===== config.mk =====
export PLATFORM = ihp-sg13g2
export DESIGN_NAME = ddab_seq_flat
export DESIGN_NICKNAME = d
export VERILOG_FILES = /design/src/rtl/ddab_seq_if.sv /design/src/rtl/ddab_seq.sv /design/src/flat_wrapper.sv
export SDC_FILE = /design/constraint.sdc
export NUM_CORES = 1
export LEC_CHECK = 0
export BUFFER_PORTS_ARGS = -buffer_cell sg13g2_buf_4
export CAP_MARGIN = 15
export CELL_PAD_IN_SITES_DETAIL_PLACEMENT = 0
export CELL_PAD_IN_SITES_GLOBAL_PLACEMENT = 1
export CORE_UTILIZATION = 37
export CTS_CLUSTER_SIZE = 8
export DETAILED_ROUTE_END_ITERATION = 6
export GPL_ROUTABILITY_DRIVEN = 0
export PLACE_DENSITY = 0.8
export SLEW_MARGIN = 0
export SYNTH_ARGS = -nofsm -noshare
export SYNTH_HDL_FRONTEND = slang
export SYNTH_SLANG_ARGS = --single-unit
export TNS_END_PERCENT = 5

===== constraint.sdc =====
create_clock -name clk -period 0.9 [get_ports clk]
set_input_delay 0.045 -clock clk [delete_from_list [all_inputs] [get_ports clk]]
set_output_delay 0.045 -clock clk [all_outputs]
set_load 0.01 [all_outputs]

===== src/rtl/ddab_seq_if.sv =====
// rtl/ddab_seq_if.sv - request/result handshake bundle for ddab_seq
interface ddab_seq_if #(parameter int WIDTH = 8);
   logic             in_valid;
   logic             in_ready;
   logic [WIDTH-1:0] bin;
   logic             out_valid;
   logic             out_ready;
   logic [3:0]       tens;
   logic [3:0]       ones;
   logic             ovf;
   logic             busy;

   modport master (
      output in_valid, bin, out_ready,
      input  in_ready, out_valid, tens, ones, ovf, busy
   );

   modport slave (
      input  in_valid, bin, out_ready,
      output in_ready, out_valid, tens, ones, ovf, busy
   );
endinterface


===== src/rtl/ddab_seq.sv =====
// rtl/ddab_seq.sv - sequential double-dabble binary to 2-digit BCD converter; macro DDAB_SEQ_SAT_EN saturates results above 99 to 99
module ddab_seq #(
   parameter int WIDTH = 8
) (
   input logic       clk,
   input logic       rst,
   ddab_seq_if.slave bus
);
   typedef enum logic [1:0] {IDLE, SHIFT, DONE} state_t;

   localparam logic [3:0] LAST = 4'(WIDTH - 1);

   state_t             state_q, state_d;
   logic [WIDTH-1:0]   sr_q;
   logic [11:0]        acc_q;
   logic [3:0]         cnt_q;
   logic [3:0]         tens_q, ones_q;
   logic               ovf_q;

   logic [11:0]        acc_adj;
   logic [WIDTH+11:0]  shifted;
   logic [11:0]        acc_next;
   logic [WIDTH-1:0]   sr_next;
   logic               last_shift;

   function automatic logic [3:0] dabble(input logic [3:0] n);
      return (n >= 4'd5) ? n + 4'd3 : n;
   endfunction

   // One double-dabble step: correct each digit, then shift the whole chain left
   always_comb begin
      acc_adj  = {dabble(acc_q[11:8]), dabble(acc_q[7:4]), dabble(acc_q[3:0])};
      shifted  = {acc_adj, sr_q} << 1;
      acc_next = shifted[WIDTH+11:WIDTH];
      sr_next  = shifted[WIDTH-1:0];
   end

   assign last_shift = (cnt_q == LAST);

   // State register
   always_ff @(posedge clk or posedge rst) begin
      if (rst) state_q <= IDLE;
      else     state_q <= state_d;
   end

   // Next-state logic and state-decoded handshake outputs
   always_comb begin
      state_d       = state_q;
      bus.in_ready  = 1'b0;
      bus.out_valid = 1'b0;
      bus.busy      = 1'b0;
      unique case (state_q)
         IDLE: begin
            bus.in_ready = 1'b1;
            if (bus.in_valid) state_d = SHIFT;
         end
         SHIFT: begin
            bus.busy = 1'b1;
            if (last_shift) state_d = DONE;
         end
         DONE: begin
            bus.out_valid = 1'b1;
            if (bus.out_ready) state_d = IDLE;
         end
         default: state_d = IDLE;
      endcase
   end

   // Datapath: load on accept, shift while converting, capture digits on the final shift
   always_ff @(posedge clk or posedge rst) begin
      if (rst) begin
         sr_q   <= '0;
         acc_q  <= '0;
         cnt_q  <= '0;
         tens_q <= '0;
         ones_q <= '0;
         ovf_q  <= 1'b0;
      end else begin
         if (state_q == IDLE && bus.in_valid) begin
            sr_q  <= bus.bin;
            acc_q <= '0;
            cnt_q <= '0;
         end else if (state_q == SHIFT) begin
            sr_q  <= sr_next;
            acc_q <= acc_next;
            cnt_q <= cnt_q + 4'd1;
            if (last_shift) begin
               ovf_q <= (acc_next[11:8] != 4'd0);
`ifdef DDAB_SEQ_SAT_EN
               if (acc_next[11:8] != 4'd0) begin
                  tens_q <= 4'd9;
                  ones_q <= 4'd9;
               end else begin
                  tens_q <= acc_next[7:4];
                  ones_q <= acc_next[3:0];
               end
`else
               tens_q <= acc_next[7:4];
               ones_q <= acc_next[3:0];
`endif
            end
         end
      end
   end

   assign bus.tens = tens_q;
   assign bus.ones = ones_q;
   assign bus.ovf  = ovf_q;
endmodule


===== src/flat_wrapper.sv =====
// flat-port wrapper written by rule: the top's interface ports become plain ports
module ddab_seq_flat 
#(
   parameter int WIDTH = 8
)
  (clk, rst, bus_in_valid, bus_bin, bus_out_ready, bus_in_ready, bus_out_valid, bus_tens, bus_ones, bus_ovf, bus_busy);
  ddab_seq_if #(.WIDTH(WIDTH)) bus_i ();
  input logic clk;
  input logic rst;
  input wire logic [$bits(bus_i.in_valid)-1:0] bus_in_valid;
  input wire logic [$bits(bus_i.bin)-1:0] bus_bin;
  input wire logic [$bits(bus_i.out_ready)-1:0] bus_out_ready;
  output wire logic [$bits(bus_i.in_ready)-1:0] bus_in_ready;
  output wire logic [$bits(bus_i.out_valid)-1:0] bus_out_valid;
  output wire logic [$bits(bus_i.tens)-1:0] bus_tens;
  output wire logic [$bits(bus_i.ones)-1:0] bus_ones;
  output wire logic [$bits(bus_i.ovf)-1:0] bus_ovf;
  output wire logic [$bits(bus_i.busy)-1:0] bus_busy;
  assign bus_i.in_valid = bus_in_valid;
  assign bus_i.bin = bus_bin;
  assign bus_i.out_ready = bus_out_ready;
  assign bus_in_ready = bus_i.in_ready;
  assign bus_out_valid = bus_i.out_valid;
  assign bus_tens = bus_i.tens;
  assign bus_ones = bus_i.ones;
  assign bus_ovf = bus_i.ovf;
  assign bus_busy = bus_i.busy;
  ddab_seq #(.WIDTH(WIDTH)) u_core (.clk(clk), .rst(rst), .bus(bus_i));
endmodule

==> metrics.md <==
| Metric | Value |
|---|---|
| Diode count | `0` |
| # port buffers | `23` |
| Total grt overflow | `0` |
| Placed cell area | `0.00345 mm2` |
| Top cell family by delay on the critical path | `simple AND/OR/NAND/NOR gates` |
| Worst-margin pin slew | `213 ps` |
| Global-route wire length before repair | `8.43 mm` |
| Initial antenna violation count | `0` |
| Storage element area | `0.00172 mm2` |
| DIE AREA | `0.0155 mm2` |
| CTS sink cnt | `35` |
| Fillers | `451` |
| Clock Latency Late Sink | `220 ps` |
| Hold path cells | `3` |
| Crit path kind | `reg -> reg` |
| CTS tree | `built` |
| Slew Limit Fails | `0` |
| Layout cell share with drive strength beyond 1 | `21.5%` |
| Fin cells | `237` |
| CTS clk-pin slew, worst paths | `40 ps` |
| Worst Hold Class | `in -> reg` |
| Combined area of the multi-input logic cells | `0.00111 mm2` |
| Core area | `0.00772 mm2` |
| Final Power | `5.81 mW` |
| Status | `finished, final reports clean` |
| Crit path depth | `5` |
| Synthesized flop and latch total | `35` |
| Initial core utilization | `38.3%` |
| Synth Instances | `173` |
| Seq/Total Area, Yosys | `58.0%` |
| Bufs and invs on worst path | `2` |
| Die width | `124 um` |
| Pwr dens | `1530 mW/mm2` |
| Slew margin rel. | `91.5%` |
| Drt first pass iters | `4` |
| Yosys top cell area share | `58.0%` |
| Layout area overhead | `28.3%` |
| Crit path time final | `897 ps` |
| Crit share post-route | `99.7%` |
| Ys flop type | `dfrbpq_1` |
| Worst-case reg-to-reg path depth | `5` |
| Leading area contributor after synthesis | `dfrbpq_1` |
| Via density | `5.54` |
| CP Cell Sequence | `nand3_1 -> nor3_2 -> buf_2 -> buf_8 -> mux2_1` |
| Most frequent cells in the layout | `dfrbpq_1 (34), buf_4 (32), o21ai_1 (28), nand2_1 (27), buf_1 (16)` |
| Max stage delay on crit path | `190 ps` |
| RSZ-0062 raised after global routing | `true` |
| Vias in the first global route | `1457` |
| Critical path fanouts, max | `8` |
| Synth area leaders | `dfrbpq_1 (58%), o21ai_1 (8.6%), nand2_1 (6.6%)` |
| Post-DP HPWL | `3.63 mm` |
| I/O pins | `24` |
| Vias | `1312` |
| Post-Syn Area | `0.00296 mm2` |
| Post-route antenna net violation count | `0` |
| FMAX | `1110 MHz` |
| Clock root buffer master | `buf_4` |
| Drt drc | `0` |
| Net Count, Synth | `185` |
| Setup crit start kind | `register` |
| GRT Resource Usage Total | `4.91%` |
| Cell area after layout | `0.00379 mm2` |
| Count of different cell masters after synthesis | `24` |
| Worst VDD drop | `12.8 mV` |
| Post-Place Cells | `214` |
| DRT iter0 DRCs | `86` |
| Critical Path AT | `1010 ps` |
| Max-cap violation count | `0` |
| Setup violators final | `0` |
| Critical-path top delay cell | `dfrbpq_1` |
| Htree depth | `3` |
| Lkg Pwr | `271 nW` |
| Setup total negative slack | `0 ps` |
| Wire per inst | `20.9 um` |
| CP endpoint kind | `register` |
| Tap Count | `0` |
| Commonest non-fill, non-tap cell in the layout | `dfrbpq_1` |
| Final Skew | `3.21 ps` |
| Ys Warns | `1` |
| CTS buffer count | `9` |
| Fin. Hold Viols | `0` |
| Data required time of the worst path | `1010 ps` |
| Syn Area/Cell | `17.1 um2` |
| Largest net degree at the start of global routing | `9` |
| Clock Path Buffers | `2` |
| Final wirelength | `4.95 mm` |
| Layout Nets | `246` |
| Max-fanout violation count | `0` |
| Row count | `23` |
| Die height | `124 um` |
| Core Util, Final | `49.1%` |
## per-layer routing
metal | track usage (%) | share of wire, % | up-vias | wire [um]
Metal5 | 0 | 0 | - | 0
Metal4 | 0 | 0.46 | 0 | 23
Metal3 | 8.46 | 47 | 6 | 2300
Metal2 | 11.6 | 53 | 556 | 2620
Metal1 | - | - | 750 | -
## power breakdown
group	total, mW	internal (mW)	switching, mW
logic	1.75	0.895	0.852
registers	3.32	3.01	0.309
clock network	0.751	0.382	0.368
total	5.81	4.28	1.53
## cell type report
type                            count  area share (%)
Timing Repair Buffer               58            19.8
Sequential cell                    35            45.2
Inverter                            9            1.43
Multi-Input combinational cell    121            29.3
Clock buffer                        9            3.44
Clock inverter                      5           0.717
## final timing paths
check / start / end / slack, ps
max in group asynchronous: rst / u_core.sr_q[2] / 450
worst max register to register: u_core.cnt_q[1] / u_core.bus.tens[3] / 3
worst max-delay path: u_core.cnt_q[1] / u_core.bus.tens[3] / 3
worst min-delay path: bus_bin[7] / u_core.sr_q[7] / 10
min in group asynchronous: rst / u_core.cnt_q[3] / 170
worst min register to register: u_core.sr_q[1] / u_core.sr_q[1] / 290
## sequential cells by signal, summed over array words and instances, names as in the netlist
register and flops:
u_core.acc_q 12, u_core.sr_q 8, u_core.bus.ones 4, u_core.bus.tens 4
u_core.cnt_q 4, u_core.state_q 2, u_core.bus.ovf 1
## synthesized netlist by cell type (3+ instances only)
| cell type | count |
|---|---|
| a21o_1 | 4 |
| a21oi_1 | 9 |
| a22oi_1 | 10 |
| buf_1 | 5 |
| dfrbpq_1 | 35 |
| inv_1 | 9 |
| nand2_1 | 27 |
| nand2b_1 | 3 |
| nand3_1 | 6 |
| nor2_1 | 13 |
| nor3_1 | 8 |
| o21ai_1 | 28 |
## cells by family (layout without fill, tap and decap cells)
logic type / after synthesis / in the layout / synth area share (%)
flops: 35 / 35 / 58.0
simple gates: 64 / 64 / 17.6
compound gates: 52 / 52 / 17.2
xor+xnor: 3 / 3 / 1.47
mux: 2 / 2 / 1.23
buf+inv: 17 / 81 / 4.48
## worst register-to-register path: stages, from the launching register on
cell	delay, ps
dfrbpq_1	190
nand3_1	130
nor3_2	100
buf_2	120
buf_8	90
mux2_1	150
## through the flow
step,setup WS (ps),hold slack [ps]
floorplan,-19.4,155
detailed placement,-47.0,230
global placement,-43.7,232
global route,-75.6,0.246
finish,2.77,12.1
CTS,4.35,1.97
## repair_timing
action | CTS | global route
hold endpoints to repair | 5 | 1
resized for setup | 8 | 5
pin swaps | 1 | 1
setup endpoints to repair | 14 | 30
hold buffers | 5 | 1
setup buffers | 3 | 0
(Power assumes the default switching activity.)
